[src/rtl/lsu.sv]
// rtl/lsu.sv - load/store unit: one word-aligned data-memory access at a time over req/gnt/rvalid
// Optional alignment rejection of misaligned half/word accesses: LSU_ALIGN_CHECK_EN
module lsu #(
    parameter int DATA_WIDTH = 32
) (
    input  logic                  clk,
    input  logic                  rst,
    input  logic                  req_i,
    input  logic                  we_i,
    input  logic [1:0]            type_i,
    input  logic                  sign_ext_i,
    input  logic [DATA_WIDTH-1:0] addr_i,
    input  logic [DATA_WIDTH-1:0] wdata_i,
    output logic                  busy_o,
    output logic                  done_o,
    output logic [DATA_WIDTH-1:0] rdata_o,
    output logic                  err_o,
    output logic                  data_req_o,
    input  logic                  data_gnt_i,
    output logic [DATA_WIDTH-1:0] data_addr_o,
    output logic                  data_we_o,
    output logic [3:0]            data_be_o,
    output logic [DATA_WIDTH-1:0] data_wdata_o,
    input  logic                  data_rvalid_i,
    input  logic [DATA_WIDTH-1:0] data_rdata_i
);

    localparam logic [1:0] T_BYTE = 2'b00;
    localparam logic [1:0] T_HALF = 2'b01;
    localparam logic [1:0] T_WORD = 2'b10;
    localparam logic [1:0] T_INV  = 2'b11;

    typedef enum logic [1:0] {
        S_IDLE = 2'b00,
        S_REQ  = 2'b01,
        S_WAIT = 2'b10
    } state_t;

    state_t                state;
    logic                  we_q;
    logic                  sign_q;
    logic [1:0]            type_q;
    logic [1:0]            off_q;
    logic [3:0]            be_q;
    logic [DATA_WIDTH-1:0] addr_q;
    logic [DATA_WIDTH-1:0] wdata_q;

    logic                  reject;
    logic                  accept;
    logic                  done;
    logic [1:0]            off_in;
    logic [3:0]            be_in;
    logic [DATA_WIDTH-1:0] wdata_in;
    logic [DATA_WIDTH-1:0] shifted;
    logic [DATA_WIDTH-1:0] load_ext;

    // Lane offset is forced to natural alignment so misaligned accesses
    // (when not rejected) select the aligned lanes.
    always_comb begin
`ifdef LSU_ALIGN_CHECK_EN
        reject = (type_i == T_INV) ||
                 ((type_i == T_HALF) && addr_i[0]) ||
                 ((type_i == T_WORD) && (addr_i[1:0] != 2'b00));
`else
        reject = (type_i == T_INV);
`endif
        case (type_i)
            T_BYTE:  off_in = addr_i[1:0];
            T_HALF:  off_in = {addr_i[1], 1'b0};
            default: off_in = 2'b00;
        endcase
        case (type_i)
            T_BYTE: begin
                be_in    = 4'b0001 << off_in;
                wdata_in = {4{wdata_i[7:0]}};
            end
            T_HALF: begin
                be_in    = 4'b0011 << off_in;
                wdata_in = {2{wdata_i[15:0]}};
            end
            default: begin
                be_in    = 4'b1111;
                wdata_in = wdata_i;
            end
        endcase
    end

    assign accept = (state == S_IDLE) && req_i && !reject;
    assign done   = (state == S_WAIT) && data_rvalid_i;

    always_ff @(posedge clk) begin
        if (rst) begin
            state   <= S_IDLE;
            we_q    <= 1'b0;
            sign_q  <= 1'b0;
            type_q  <= 2'b00;
            off_q   <= 2'b00;
            be_q    <= 4'b0000;
            addr_q  <= '0;
            wdata_q <= '0;
        end else begin
            case (state)
                S_IDLE: begin
                    if (accept) begin
                        state   <= S_REQ;
                        we_q    <= we_i;
                        sign_q  <= sign_ext_i;
                        type_q  <= type_i;
                        off_q   <= off_in;
                        be_q    <= be_in;
                        addr_q  <= {addr_i[DATA_WIDTH-1:2], 2'b00};
                        wdata_q <= wdata_in;
                    end
                end
                S_REQ: begin
                    if (data_gnt_i) state <= S_WAIT;
                end
                S_WAIT: begin
                    if (data_rvalid_i) state <= S_IDLE;
                end
                default: state <= S_IDLE;
            endcase
        end
    end

    always_comb begin
        shifted = data_rdata_i >> {off_q, 3'b000};
        case (type_q)
            T_BYTE:  load_ext = {{(DATA_WIDTH-8){sign_q & shifted[7]}}, shifted[7:0]};
            T_HALF:  load_ext = {{(DATA_WIDTH-16){sign_q & shifted[15]}}, shifted[15:0]};
            default: load_ext = shifted;
        endcase
    end

    assign busy_o       = accept || (state == S_REQ) || ((state == S_WAIT) && !data_rvalid_i);
    assign done_o       = done;
    assign err_o        = (state == S_IDLE) && req_i && reject;
    assign rdata_o      = (done && !we_q) ? load_ext : '0;
    assign data_req_o   = (state == S_REQ);
    assign data_addr_o  = addr_q;
    assign data_we_o    = we_q;
    assign data_be_o    = be_q;
    assign data_wdata_o = wdata_q;

endmodule

[config.mk]
export PLATFORM = asap7
export DESIGN_NAME = lsu
export DESIGN_NICKNAME = d
export VERILOG_FILES = /design/src/rtl/lsu.sv
export SDC_FILE = /design/constraint.sdc
export NUM_CORES = 1
export LEC_CHECK = 0
export BUFFER_PORTS_ARGS = -buffer_cell BUFx3_ASAP7_75t_R
export CORE_MARGIN = 1.5
export CORE_UTILIZATION = 54
export CORNER = BC
export CTS_BUF_LIST = BUFx4_ASAP7_75t_R
export DETAILED_ROUTE_END_ITERATION = 7
export PLACE_DENSITY_LB_ADDON = 0.25
export SLEW_MARGIN = 30
export SYNTH_ARGS = -nofsm -noshare
export SYNTH_HDL_FRONTEND = slang
export SYNTH_SLANG_ARGS = --single-unit
[constraint.sdc]
# times in ps, capacitances in fF
create_clock -name clk -period 580 [get_ports clk]
set_clock_uncertainty 20 [all_clocks]
set_input_delay 29 -clock clk [delete_from_list [all_inputs] [get_ports clk]]
set_output_delay 29 -clock clk [all_outputs]
set_load 2 [all_outputs]
[asap7_excerpts/config.mk]
# From asap7/config.mk (excerpt)
# A value set with ?= is a default, which the design's own settings replace.
export DONT_USE_CELLS          = *x1p*_ASAP7* *xp*_ASAP7*
export DONT_USE_CELLS          += SDF* ICG*
export IO_PLACER_H             ?= M4
export IO_PLACER_V             ?= M5
export PLACE_DENSITY ?= 0.60
export MIN_ROUTING_LAYER       ?= M2
export MIN_CLK_ROUTING_LAYER   ?= M4
export MAX_ROUTING_LAYER       ?= M7
[asap7_excerpts/tech.lef]
# From asap7/lef/asap7_tech_1x_201209.lef (excerpt)
LAYER M2
  TYPE ROUTING ;
  DIRECTION HORIZONTAL ;
  WIDTH 0.018 ;
  PITCH 0.045 0.036 ;
END M2
LAYER M3
  TYPE ROUTING ;
  DIRECTION VERTICAL ;
  PITCH 0.036 ;
  WIDTH 0.018 ;
END M3
LAYER M4
  TYPE ROUTING ;
  DIRECTION HORIZONTAL ;
  PITCH 0.048 ;
  WIDTH 0.024 ;
END M4
LAYER M5
  TYPE ROUTING ;
  DIRECTION VERTICAL ;
  PITCH 0.048 ;
  WIDTH 0.024 ;
END M5
LAYER M6
  TYPE ROUTING ;
  DIRECTION HORIZONTAL ;
  PITCH 0.064 ;
  WIDTH 0.032 ;
END M6
LAYER M7
  TYPE ROUTING ;
  DIRECTION VERTICAL ;
  PITCH 0.064 ;
  WIDTH 0.032 ;
  TYPE ROUTING ;
  DIRECTION VERTICAL ;
END M7
# From asap7/lef/asap7sc7p5t_28_R_1x_220121a.lef (excerpt)
SITE asap7sc7p5t
  CLASS CORE ;
  SIZE 0.054 BY 0.270 ;
END asap7sc7p5t
[asap7_excerpts/setRC.tcl]
# From asap7/setRC.tcl (excerpt)
# Resistance in kohm and capacitance in fF, per um of wire. Final timing uses extracted values instead.
set_layer_rc -layer M2 -resistance 4.62311E-02 -capacitance 1.84542E-01
set_layer_rc -layer M3 -resistance 3.63251E-02 -capacitance 1.53955E-01
set_layer_rc -layer M4 -resistance 2.03083E-02 -capacitance 1.89434E-01
set_layer_rc -layer M5 -resistance 1.93005E-02 -capacitance 1.71593E-01
set_layer_rc -layer M6 -resistance 1.18619E-02 -capacitance 1.76146E-01
set_layer_rc -layer M7 -resistance 1.25311E-02 -capacitance 1.47030E-01
set_wire_rc -signal -resistance 3.23151E-02 -capacitance 1.73323E-01
set_wire_rc -clock -resistance 5.13971E-02 -capacitance 1.44549E-01
[asap7_excerpts/cells.lib]
/* Excerpt of the cell library that the flow read, with its values unchanged. Cells: for some kinds
   of gate, the type with the most total area after synthesis of run 1. Some cells of the worst
   setup path after layout of run 1 are included. Delay tables are given for some arcs of that path,
   cut to the rows and columns near its slews and loads. Where several tables fit an arc's edges,
   the slowest sets its delay; tables that set no delay on this path are left out. Units and nominal
   conditions, the same in each file, are given once. Everything else is left out. */
/* asap7/lib/NLDM/asap7sc7p5t_AO_RVT_FF_nldm_211120.lib.gz */
library (asap7sc7p5t_AO_RVT_FF_nldm_211120) {
  delay_model : table_lookup;
  capacitive_load_unit (1,ff);
  leakage_power_unit : "1pW";
  time_unit : "1ps";
  voltage_unit : "1V";
  input_threshold_pct_fall : 50;
  input_threshold_pct_rise : 50;
  nom_temperature : 0;
  nom_voltage : 0.77;
  output_threshold_pct_fall : 50;
  output_threshold_pct_rise : 50;
  slew_lower_threshold_pct_fall : 10;
  slew_lower_threshold_pct_rise : 10;
  slew_upper_threshold_pct_fall : 90;
  slew_upper_threshold_pct_rise : 90;
  operating_conditions (PVT_0P77V_0C) {
    process : 1;
    temperature : 0;
    voltage : 0.77;
  }
  lu_table_template (delay_template_7x7_x1) {
    variable_1 : input_net_transition;
    variable_2 : total_output_net_capacitance;
  }
  cell (AO211x2_ASAP7_75t_R) {
    area : 0.23328;
    pin (Y) {
      direction : output;
      function : "(A1 * A2) + (B) + (C)";
      timing () {
        related_pin : "A1";
        timing_sense : positive_unate;
        timing_type : combinational;
        cell_rise (delay_template_7x7_x1) {
          index_1 ("20, 40, 80");
          index_2 ("1.44, 2.88");
          values ( \
            "24.9326, 27.627", \
            "30.0757, 32.8025", \
            "37.5559, 40.2999" \
          );
        }
      }
    }
    pin (A1) {
      direction : input;
      capacitance : 0.99904;
    }
    pin (A2) {
      direction : input;
      capacitance : 0.946684;
    }
    pin (B) {
      direction : input;
      capacitance : 0.903784;
    }
    pin (C) {
      direction : input;
      capacitance : 0.944065;
    }
  }
}
/* asap7/lib/NLDM/asap7sc7p5t_INVBUF_RVT_FF_nldm_220122.lib.gz */
library (asap7sc7p5t_INVBUF_RVT_FF_nldm_211120) {
  lu_table_template (delay_template_7x7_x1) {
    variable_1 : input_net_transition;
    variable_2 : total_output_net_capacitance;
  }
  cell (BUFx3_ASAP7_75t_R) {
    area : 0.08748;
    pin (Y) {
      direction : output;
      function : "A";
      timing () {
        related_pin : "A";
        timing_sense : positive_unate;
        timing_type : combinational;
        cell_rise (delay_template_7x7_x1) {
          index_1 ("5, 10");
          index_2 ("1.44, 2.88");
          values ( \
            "11.5991, 13.2707", \
            "13.1278, 14.7776" \
          );
        }
      }
    }
    pin (A) {
      direction : input;
      capacitance : 0.693513;
    }
  }
  cell (INVx1_ASAP7_75t_R) {
    area : 0.04374;
    leakage_power () {
      value : 32.6162;
    }
    pin (Y) {
      direction : output;
      function : "!A";
    }
    pin (A) {
      direction : input;
      capacitance : 0.683716;
    }
  }
  cell (INVx3_ASAP7_75t_R) {
    area : 0.0729;
    pin (Y) {
      direction : output;
      function : "!A";
      timing () {
        related_pin : "A";
        timing_sense : negative_unate;
        timing_type : combinational;
        cell_rise (delay_template_7x7_x1) {
          index_1 ("80, 160, 320");
          index_2 ("5.76, 11.52, 23.04, 46.08");
          values ( \
            "23.4641, 32.9358, 47.7739, 70.1984", \
            "31.8372, 44.9038, 64.3855, 94.2093", \
            "43.6872, 61.1956, 87.5443, 127.245" \
          );
        }
      }
    }
    pin (A) {
      direction : input;
      capacitance : 1.95945;
    }
  }
}
/* asap7/lib/NLDM/asap7sc7p5t_OA_RVT_FF_nldm_211120.lib.gz */
library (asap7sc7p5t_OA_RVT_FF_nldm_211120) {
  lu_table_template (delay_template_7x7_x1) {
    variable_1 : input_net_transition;
    variable_2 : total_output_net_capacitance;
  }
  cell (OA211x2_ASAP7_75t_R) {
    area : 0.11664;
    leakage_power () {
      value : 109.87;
    }
    pin (Y) {
      direction : output;
      function : "(A1 * B * C) + (A2 * B * C)";
    }
    pin (A1) {
      direction : input;
      capacitance : 0.541166;
    }
    pin (A2) {
      direction : input;
      capacitance : 0.570419;
    }
    pin (B) {
      direction : input;
      capacitance : 0.437017;
    }
    pin (C) {
      direction : input;
      capacitance : 0.447261;
    }
  }
  cell (OA21x2_ASAP7_75t_R) {
    area : 0.10206;
    pin (Y) {
      direction : output;
      function : "(A1 * B) + (A2 * B)";
      timing () {
        related_pin : "A1";
        timing_sense : positive_unate;
        timing_type : combinational;
        cell_rise (delay_template_7x7_x1) {
          index_1 ("20, 40");
          index_2 ("1.44, 2.88");
          values ( \
            "20.0816, 22.6091", \
            "24.225, 26.8158" \
          );
        }
      }
      timing () {
        related_pin : "B";
        timing_sense : positive_unate;
        timing_type : combinational;
        when : "(A1 * !A2)";
        cell_rise (delay_template_7x7_x1) {
          index_1 ("5, 10, 20");
          index_2 ("1.44, 2.88, 5.76");
          values ( \
            "16.2206, 18.7715, 23.1502", \
            "17.1387, 19.688, 24.067", \
            "18.9316, 21.4773, 25.8598" \
          );
        }
      }
    }
    pin (A1) {
      direction : input;
      capacitance : 0.618357;
    }
    pin (A2) {
      direction : input;
      capacitance : 0.64849;
    }
    pin (B) {
      direction : input;
      capacitance : 0.636321;
    }
  }
}
/* asap7/lib/NLDM/asap7sc7p5t_SIMPLE_RVT_FF_nldm_211120.lib.gz */
library (asap7sc7p5t_SIMPLE_RVT_FF_nldm_250407) {
  lu_table_template (delay_template_7x7) {
    variable_1 : input_net_transition;
    variable_2 : total_output_net_capacitance;
  }
  cell (AND2x2_ASAP7_75t_R) {
    area : 0.08748;
    cell_leakage_power : 91.3895;
    leakage_power () {
      value : 91.3895;
    }
    pin (Y) {
      direction : output;
      function : "(A * B)";
    }
    pin (A) {
      direction : input;
      capacitance : 0.565527;
    }
    pin (B) {
      direction : input;
      capacitance : 0.577011;
    }
  }
  cell (AND4x1_ASAP7_75t_R) {
    area : 0.10206;
    pin (Y) {
      direction : output;
      function : "(A * B * C * D)";
      timing () {
        related_pin : "D";
        timing_sense : positive_unate;
        timing_type : combinational;
        cell_rise (delay_template_7x7) {
          index_1 ("5, 10");
          index_2 ("2.88, 5.76");
          values ( \
            "29.2699, 37.665", \
            "29.858, 38.2563" \
          );
        }
      }
    }
    pin (A) {
      direction : input;
      capacitance : 0.65759;
    }
    pin (B) {
      direction : input;
      capacitance : 0.613859;
    }
    pin (C) {
      direction : input;
      capacitance : 0.612111;
    }
    pin (D) {
      direction : input;
      capacitance : 0.630056;
    }
  }
}
/* asap7/lib/NLDM/asap7sc7p5t_SEQ_RVT_FF_nldm_220123.lib */
library (asap7sc7p5t_SEQ_RVT_FF_nldm_220123) {
  lu_table_template (delay_template_7x7) {
    variable_1 : input_net_transition;
    variable_2 : total_output_net_capacitance;
  }
  cell (DFFHQNx1_ASAP7_75t_R) {
    area : 0.2916;
    leakage_power () {
      value : 150.698;
    }
    pin (QN) {
      direction : output;
      function : "IQN";
      timing () {
        related_pin : "CLK";
        timing_sense : non_unate;
        timing_type : rising_edge;
        cell_fall (delay_template_7x7) {
          index_1 ("5, 10, 20, 40");
          index_2 ("11.52, 23.04");
          values ( \
            "65.2031, 92.4605", \
            "66.7169, 93.9906", \
            "69.46, 96.7046", \
            "73.3693, 100.627" \
          );
        }
      }
    }
    pin (CLK) {
      direction : input;
      capacitance : 0.52201;
    }
    pin (D) {
      direction : input;
      capacitance : 0.62135;
    }
    ff (IQN,IQNN) {
      clocked_on : "CLK";
      next_state : "!D";
    }
  }
}
# Cells and area after synthesis of run 1, for the excerpt's cell types

Cells by type:

| library cell                  | count | area of all instances (um^2) |
|---|---|---|
| DFFHQNx1                      | 74    | 21.578 |
| OA211x2                       | 60    | 6.998 |
| INVx1                         | 91    | 3.980 |
| AND2x2                        | 44    | 3.849 |
| OA21x2                        | 30    | 3.062 |
| BUFx3                         | 6     | 0.525 |
| AO211x2                       | 1     | 0.233 |
| AND4x1                        | 2     | 0.204 |
| INVx3                         | 1     | 0.073 |
| types not in the excerpt (21) | 201   | 19.770 |
| total                         | 510   | 60.274 |

# Cell delays on the worst setup path of the routed design of run 1

With extracted wires. A load is pins plus wire; the timer also models wire resistance, so a delay can differ from the table's value at that load.

Path type: register to output
Launch clock arrival: 46.0 ps

Arc by arc:

| library cell | timing arc | transitions  | input wire delay (ps) | input transition (ps) | fanout | load capacitance (fF) | cell delay (ps) | output arrival (ps) |
|---|---|---|---|---|---|---|---|---|
| DFFHQNx1     | CLK to QN  | rise to fall | 0.0                   | 17.3                  | 27     | 21.40                 | 88.6            | 134.6 |
| INVx3        | A to Y     | fall to rise | 7.9                   | 124.0                 | 26     | 19.37                 | 47.9            | 190.4 |
| AO211x2      | A1 to Y    | rise to rise | 7.1                   | 77.2                  | 1      | 0.82                  | 35.8            | 233.3 |
| OA21x2       | B to Y     | rise to rise | 0.1                   | 9.2                   | 2      | 1.32                  | 16.8            | 250.2 |
| AND4x1       | D to Y     | rise to rise | 0.1                   | 9.6                   | 8      | 5.34                  | 36.7            | 286.9 |
| OA21x2       | A1 to Y    | rise to rise | 0.7                   | 38.8                  | 1      | 0.74                  | 22.7            | 310.3 |
| BUFx3        | A to Y     | rise to rise | 0.1                   | 8.1                   | 1      | 2.25                  | 13.4            | 323.8 |

Arrival: 324.0 ps
Required time: 531.0 ps
Path slack: 207.0 ps

==> metrics.txt, run 1 <==
post-synth top area cell=DFFHQNx1; FF-to-FF setup slack=293 ps; wire length on M4=222 um; Final nets=887; hold path depth=5; Critical Path Fanout Max=27; final count of negative-setup-slack endpoints=0; die footprint=between 150 and 200 um2; drt wl/cell=between 2 and 2.5 um; Synth top area share=35.8%; Cell Area, Synth=about 60 um2; Cell variety after synth=30; Hold Startpoint=data_rvalid_i; fraction of layout cells with a size suffix above 1=65.4%; area fraction in compound gates after synthesis=32.0%; P per Cell Area=5930 mW/mm2; share of the clock period used by the worst path after layout=between 60 and 70%; Worst-path clk slew=17 ps; worst slew pin tran=roughly 200 ps; First-pass DRT Iterations=3; main combinational cell family by area after synthesis=compound AO/OA/AOI/OAI gates; routability cong.=0.576; WP data required=~530 ps; sequential share of the synthesized area=35.8%; post-route cell area=85.5 um2; Hold Vio Cnt, Final=0; Post-Syn Area per Cell=around 0.12 um2; Slew headroom=a little under two fifths; GR M2 Demand/Resource=22.0%; hold path endpoint=state[1]; IO buf count=207; Core Region=108 um2; Layout Utilization=79.1%; Post-DP Area=just under 80 um2; Hold Crit Class=primary input to register; worst reg2reg path endpoint=data_wdata_o[21]; GR Layer Usage M3=21.8%; Initial Util=55.8%; post-synthesis simple-gate area fraction=between 20% and 30%; drt drc=0; status=completed; reg2reg path depth=5; Synth warnings=1; endpoint class of the critical path=primary output; Fmax=between 2000 and 3000 MHz; vias in the first global route=5,568; grt M4 use=5.83%; ANT nets after route=0; peak supply drop=0.00246 V; Startpoint Class=register; worst r2r src=state[0]; # rows=38; clk sinks=between 70 and 80; H-tree depth=3; Final Max Slew Viols=0; Crit Path Class=register to primary output; n_diodes=0; RSZ-0062 raised after global routing=false; largest cells by area after synthesis=DFFHQNx1, OA211x2, INVx1; hpwl dp=~1.3 mm; WL M3=800 um; synthesized flop and latch total=74; DIE HEIGHT=between 10 and 15 um; Clk Latency, worst-skew pair=46 ps; XOR/XNOR Fraction of Synth Area=0%; M2 wire length=581 um; WL final=1.76 mm; vias=5,794; GRT Util Overall=roughly 11%; Syn-to-layout area delta=41.8%; max-cap viol count=0; CTS tree=done; Adder-Cell Fraction of Synth Area=0%; drt initial violations=roughly 140; GR peak layer=M2; die width=13.6 um; Final Power=approximately 510 uW; Lkg Pwr=roughly 60 nW; worst hold slack=2.98 ps; CTS max path bufs=2; vias per cell=roughly 6.7; I/O pin cnt=210; GRT overflow=0; Syn Inst Count=510; CTS Buf Count=9; Tmin final=373 ps; crit path DAT=324 ps; largest net degree at the start of global routing=69; Root Buffer=BUFx4; first-pass GRT wire length=2.67 mm; setup TNS=0 ps
-- cell type report --
cell class,instances,area (um2)
multi-input combinational,306,31.4
timing repair buffer,296,24.6
fill,525,22.6
sequential,74,21.6
inverter,93,4.13
tap,76,2.22
clock buffer,10,1.02
clock inverter,6,0.423
tie,2,0.0875
-- critical path: stages (launching register included) --
cell	delay (ps)
DFFHQNx1	89
INVx3	48
AO211x2	36
OA21x2	17
AND4x1	37
OA21x2	23
BUFx3	13
-- flip-flops by register name, summed over array words and instances (netlist names) --
name	flops
data_addr_o	30
data_we_o	1
off_q	2
sign_q	1
state	2
type_q	2
data_be_o	4
data_wdata_o	32
-- kinds of logic after synthesis --
family / count (synthesis)
flops: 74
simple gates: 134
other cells: 1
compound gates: 172
buf+inv: 129
-- worst max-delay path by stage --
stage | endpoint | cells past startpoint | from | slack (ps)
final | rdata_o[12] | 6 | off_q[0] | 207
after global routing | rdata_o[10] | 6 | off_q[0] | 198
after CTS | rdata_o[12] | 6 | off_q[0] | 215
after detailed placement | rdata_o[12] | 6 | off_q[0] | 267
after global placement | rdata_o[13] | 6 | off_q[0] | 274
after floorplan | rdata_o[21] | 6 | off_q[1] | 366
-- power breakdown --
part | leakage (nW) | switching (mW) | internal, mW
Sequential | 12.0 | 0.00854 | 0.214
Clock | 1.04 | 0.0716 | 0.0458
Combinational | 46.2 | 0.0689 | 0.0970
-- metal layers --
metal / vias up / share of wire [%]
M7: - / 0
M6: 0 / 0
M5: 0 / 8.5
M4: 146 / 13
M3: 447 / 46
M2: 2948 / 33
M1: 2253 / -
-- synth_stat cells (all sizes together) --
library cell,n
AND2,48
AND3,5
AND4,3
AO21,51
AO211,1
AO22,8
AO221,12
AO32,2
AOI21,1
BUF,36
DFFHQN,74
INV,93
NAND2,19
NAND3,1
NOR2,11
OA21,30
OA211,60
OA222,7
OR2,41
OR3,6
TIELO,1
-- through the flow --
step	setup slack (ps)	cells
finish	207	863
global route	198	863
CTS	215	863
detailed placement	267	759
global placement	274	759
floorplan	366	511
-- layout by cell type (no fill, tap or decap), types with 7 or more instances in the layout --
cell,n
AND2x2,44
AO21x1,41
NAND2x1,19
BUFx3,208
OA211x2,60
DFFHQNx1,74
AO21x2,10
AO221x1,12
BUFx4,10
AO22x1,8
OA21x2,30
OR2x2,41
BUFx2,88
NOR2x1,11
INVx1,90
OA222x2,7
-- timing repair --
item,CTS,global route
endpoints found under the hold margin,71,0
gates resized for setup,0,0
setup buffers,0,0
hold buffers,88,0
Note: power is estimated with default switching activity, not from simulation.
==> run 2, diff against run 1 <==
--- a/config.mk
+++ b/config.mk
@@ -7,7 +7,7 @@
 export LEC_CHECK = 0
 export BUFFER_PORTS_ARGS = -buffer_cell BUFx3_ASAP7_75t_R
 export CORE_MARGIN = 1.5
-export CORE_UTILIZATION = 54
+export CORE_UTILIZATION = 45
 export CORNER = BC
 export CTS_BUF_LIST = BUFx4_ASAP7_75t_R
 export DETAILED_ROUTE_END_ITERATION = 7
==> constraint.sdc (replaced) <==
# times in ps, capacitances in fF
create_clock -name clk -period 300 [get_ports clk]
set_clock_uncertainty 20 [all_clocks]
set_input_delay 15 -clock clk [delete_from_list [all_inputs] [get_ports clk]]
set_output_delay 15 -clock clk [all_outputs]
set_load 2 [all_outputs]
==> run 2 against run 1 <==
Clock power grew 89%; sequential cell count is the same; combinational power grew 110%; cell count grew 12%; via count grew 8.2%; setup slack lost 190 ps; sequential power grew 93%; non-clock buffer count grew 93; wire length grew 7.8%; total power grew 98%; register-to-register slack lost 230 ps; largest cell class is now non-clock buffers.
==> metrics.txt, run 2 (synthesis gave the netlist of run 1 again) <==
status=completed; ANT nets after route=0; Root Buffer=BUFx4; placed instance count=774; Initial Util=roughly 46%; share of the clock period used by the worst path after layout=95.8%; hpwl dp=1.32 mm; CP peak stage delay=46 ps; IO buf count=around 210; worst slew pin tran=70.0 ps; n_diodes=0; fraction of layout cells with a size suffix above 1=approximately 69%; routability cong.=0.570; DIE HEIGHT=14.6 um; H-tree depth=3; Core Region=131 um2; buffers and inverters on the worst path=2; WL final=1.89 mm; CTS max path bufs=2; Lkg Pwr=63.9 nW; WP data required=265 ps; drt drc=0; fill cell count=658; first-pass GRT wire length=2.90 mm; drt wl/cell=1.96 um; vias per cell=~6.5; largest net degree at the start of global routing=between 40 and 50; Hold Vio Cnt, Final=0; P per Cell Area=between 10,000 and 15,000 mW/mm2; GRT Util Overall=10.5%; CTS Buf Count=9; CP delay by family, top=simple AND/OR/NAND/NOR gates; GRT overflow=0; Worst-path clk slew=16 ps; max-cap viol count=0; Final nets=980; final count of negative-setup-slack endpoints=0; Tmin final=roughly 290 ps; First-pass DRT Iterations=4; die footprint=212 um2; RSZ-0062 raised after global routing=false; Fmax=~3500 MHz; Post-CTS Setup Bufs=0; Critical Path Fanout Max=26; Clk Latency, worst-skew pair=roughly 46 ps; Final Max Slew Viols=0; Slew headroom=78.1%; FF-to-FF setup slack=61 ps; Syn-to-layout area delta=53.6%; clk sinks=74; worst-path cell chain=BUFx4f > AND2x2 > AO21x1 > AO221x1 > AND4x2 > AO21x2 > BUFx3; I/O pin cnt=210; Slowest-stage cell, CP=DFFHQNx1; Hold Crit Class=primary input to register; Non-Filler Instances=963; endpoint class of the critical path=primary output; most common cell after layout, fill and taps aside=BUFx3; # rows=42; max reg flops=32; crit path DAT=252 ps; setup TNS=0 ps; vias=6,269; vias in the first global route=5,956; Crit Path Class=register to primary output; die width=about 15 um; drt initial violations=152; peak supply drop=0.00369 V; CTS tree=done; most frequent cells in the layout=BUFx3, BUFx2, INVx1, DFFHQNx1, OA211x2; Startpoint Class=register
-- run 2: final timing paths --
| check | start | end | cells past startpoint |
|---|---|---|---|
| worst max-delay path | off_q[0] | rdata_o[24] | 7 |
| worst min-delay path | addr_i[0] | off_q[0] | 5 |
| worst max register to register | state[0] | data_wdata_o[17] | 7 |
| worst min register to register | data_addr_o[2] | data_addr_o[2] | 2 |
-- run 2: what timing repair did --
| action | in CTS | in global routing |
|---|---|---|
| hold buffers | 159 | 15 |
| endpoints found under the hold margin | 73 | 11 |
| endpoints found under the setup margin | 0 | 9 |
| resized for setup | 0 | 2 |
-- run 2: layout make-up --
cell class	count	area [um2]	share of cell area (%)
clock buffers	11	1.12	1.21
clock inverters	4	0.262	0.283
inverters	93	4.11	4.44
multi-input cells	306	31.4	33.9
flip-flops and latches	74	21.6	23.3
well taps	84	2.45	2.65
tie cells	2	0.0875	0.0945
repair buffers	389	31.6	34.1
-- run 2: power breakdown --
group / leakage, nW / internal [mW] / switching (mW) / total (mW)
logic: 50.9 / 0.206 / 0.144 / 0.350
clock network: 1.00 / 0.0928 / 0.128 / 0.221
registers: 12.0 / 0.415 / 0.0146 / 0.430
total: 63.9 / 0.714 / 0.287 / 1.00
-- run 2: worst register-to-register path, delay by kind of cell (launching register included) --
family | cells | stage delay, ps
AO/OA/AOI/OAI | 2 | 69
AND/OR/NAND/NOR | 2 | 40
flip-flops | 1 | 55
buffers and inverters | 3 | 52
-- run 2: stage by stage --
step / hold slack [ps] / setup slack [ps] / instance area [um2] / power, mW / util (%)
6_report: 2.06 / 12.7 / 92.6 / 1.00 / 70.7
5_1_grt: 0.832 / 3.44 / 92.6 / 1.03 / 70.7
4_1_cts: -17.3 / 2.43 / 91.5 / 0.997 / 69.8
3_5_place_dp: 15.0 / 56.5 / 78.5 / 0.734 / 59.9
3_3_place_gp: 14.9 / 60.4 / 78.5 / 0.731 / 59.9
2_1_floorplan: 0.971 / 99.6 / 60.3 / 0.629 / -
-- run 2: routing by layer --
metal  routed length [um]  track usage [%]  up-vias
M7                      0                0        -
M6                      0                0        4
M5                    151             4.85        4
M4                    244             5.70      139
M3                    862             20.5      495
M2                    633             20.6     3189
M1                      -                -     2438
==> run 3, diff against run 2 <==
--- a/config.mk
+++ b/config.mk
@@ -5,12 +5,13 @@
 export SDC_FILE = /design/constraint.sdc
 export NUM_CORES = 1
 export LEC_CHECK = 0
-export BUFFER_PORTS_ARGS = -buffer_cell BUFx3_ASAP7_75t_R
 export CORE_MARGIN = 1.5
-export CORE_UTILIZATION = 45
+export CORE_UTILIZATION = 59
 export CORNER = BC
 export CTS_BUF_LIST = BUFx4_ASAP7_75t_R
 export DETAILED_ROUTE_END_ITERATION = 7
+export DONT_BUFFER_PORTS = 1
+export HOLD_SLACK_MARGIN = 15.0
 export PLACE_DENSITY_LB_ADDON = 0.25
 export SLEW_MARGIN = 30
 export SYNTH_ARGS = -nofsm -noshare
==> run 3 against run 2 <==
The flow now finishes with violations (hold timing); fmax up 0.57%; cell count decreased by 14%; sequential cell count unchanged; critical path depth shrank 2; core utilization rose by 12 points; cell area fell by 13%; count of clock-buffer cells in the layout fell by 2; first-iteration DRC count increased by 13%; setup slack better by 1.6 ps; register-to-register slack lost 26 ps; global-route usage grew 0.50 points; non-clock buffer count fell by 123; critical path type unchanged.
==> metrics.txt, run 3 (synthesis gave the netlist of run 1 again) <==
status=complete, but fails checks; failing checks=hold timing; drt initial violations=between 150 and 200; endpoint class of the critical path=primary output; CP peak stage delay=56 ps; crit path DAT=251 ps; die width=around 13 um; Final Max Slew Viols=0; P per Cell Area=12,200 mW/mm2; ANT nets after route=0; Tmin final=about 290 ps; Root Buffer=BUFx4; IO buf count=0; CTS Buf Count=9; worst slew pin tran=92.9 ps; final count of negative-setup-slack endpoints=0; Final Power=roughly 1000 uW; Slowest-stage cell, CP=AND4x1; Fmax=3500 MHz; worst-path cell chain=INVx2 > AND4x1 > AND3x2 > AND2x4 > AO21x1; most common cell after layout, fill and taps aside=BUFx2; H-tree depth=3; setup TNS=0 ps; Post-CTS Setup Bufs=0; Syn-to-layout area delta=33.8%; hpwl dp=approximately 1.2 mm; Core Region=97.6 um2; Worst-path clk slew=21 ps; RSZ-0062 raised after global routing=false; max reg flops=32; Hold Crit Class=primary input to register; vias=5,951; die footprint=172 um2; WP data required=265 ps; clk sinks=74; Clk Latency, worst-skew pair=approximately 47 ps; vias in the first global route=4,810; Crit Path Class=register to primary output; vias per cell=between 7 and 8; # rows=36; peak supply drop=~0.0052 V; Slew headroom=71.0%; First-pass DRT Iterations=5; CTS max path bufs=2; max-cap viol count=0; Critical Path Fanout Max=18; WL final=1.98 mm; drt wl/cell=about 2.4 um; GRT Util Overall=between 10 and 15%; worst hold slack=-15.5 ps; DIE HEIGHT=13.1 um; Startpoint Class=register; Initial Util=61.7%; n_diodes=0; Hold Vio Cnt, Final=13; fraction of layout cells with a size suffix above 1=63.9%; Worst Setup SP=state[1]; Lkg Pwr=54.1 nW; fill cell count=395; I/O pin cnt=between 200 and 250; share of the clock period used by the worst path after layout=95.2%; routability cong.=around 0.61; largest net degree at the start of global routing=48; drt drc=0; worst r2r src=state[0]; Final nets=857; first-pass GRT wire length=between 2 and 2.5 mm; post_cts resized=0; Hold Startpoint=wdata_i[3]; GRT overflow=0; most frequent cells in the layout=BUFx2, INVx1, DFFHQNx1, OA211x2, AND2x2; CTS tree=done
## run 3: changes by cell type in the layout (fill, tap and decap cells not counted)
cell / change
BUFx3: -206
INVx3: -1
AND4x1: +1
BUFx4f: -1
AND4x2: -1
INVx6: +2
CKINVDCx6p67: +1
BUFx2: +84
BUFx4: -2
INVx5: +1
## run 3: path summary, 6_finish.rpt
path	endpoint	cells past startpoint	slack, ps
min	data_wdata_o[3]	4	-16
max reg2reg	data_wdata_o[25]	8	35
max	rdata_o[31]	5	14
min reg2reg	data_wdata_o[1]	2	39
## run 3: critical path, delay by kind of cell (launching register included)
family	cells	cell delay, ps
AND/OR/NAND/NOR	3	117
flip-flops	1	48
AO/OA/AOI/OAI	1	19
buffers and inverters	1	15
## run 3: final cells by class
class	count	area [um2]	area share (%)
sequential	74	21.6	26.8
inverter	93	4.11	5.10
multi-input combinational	306	31.4	38.9
tap	72	2.10	2.60
clock buffer	9	0.919	1.14
timing repair buffer	266	19.6	24.3
tie	2	0.0875	0.108
clock inverter	7	0.875	1.08
## run 3: metrics by stage
step                      area, um2  setup WS, ps  hold slack [ps]  utilization (%)  instances
final                          80.6          14.3            -15.5             82.6        829
after global routing           80.6          5.91            -17.8             82.6        829
after CTS                      70.4          15.7            -30.0             72.1        689
after detailed placement       60.0          68.3            -7.34             61.5        555
after global placement         60.0          71.1            -7.62             61.5        555
after floorplan                60.3          99.6            0.971                -        511
## run 3: metal layers
layer	global-route usage (%)	wire length, um
M3	20.5	929
M7	0	0
M2	22.8	558
M5	5.04	163
M6	0	0
M4	5.99	328
## run 3: repair_timing
action / 4_1_cts / 5_1_grt
endpoints found under the setup margin: 0 / 0
hold buffers: 118 / 140
endpoints found under the hold margin: 74 / 70
## run 3: power by group
group          internal, mW  switching [mW]
Clock                0.0891           0.161
Combinational         0.166           0.138
Sequential            0.414          0.0155
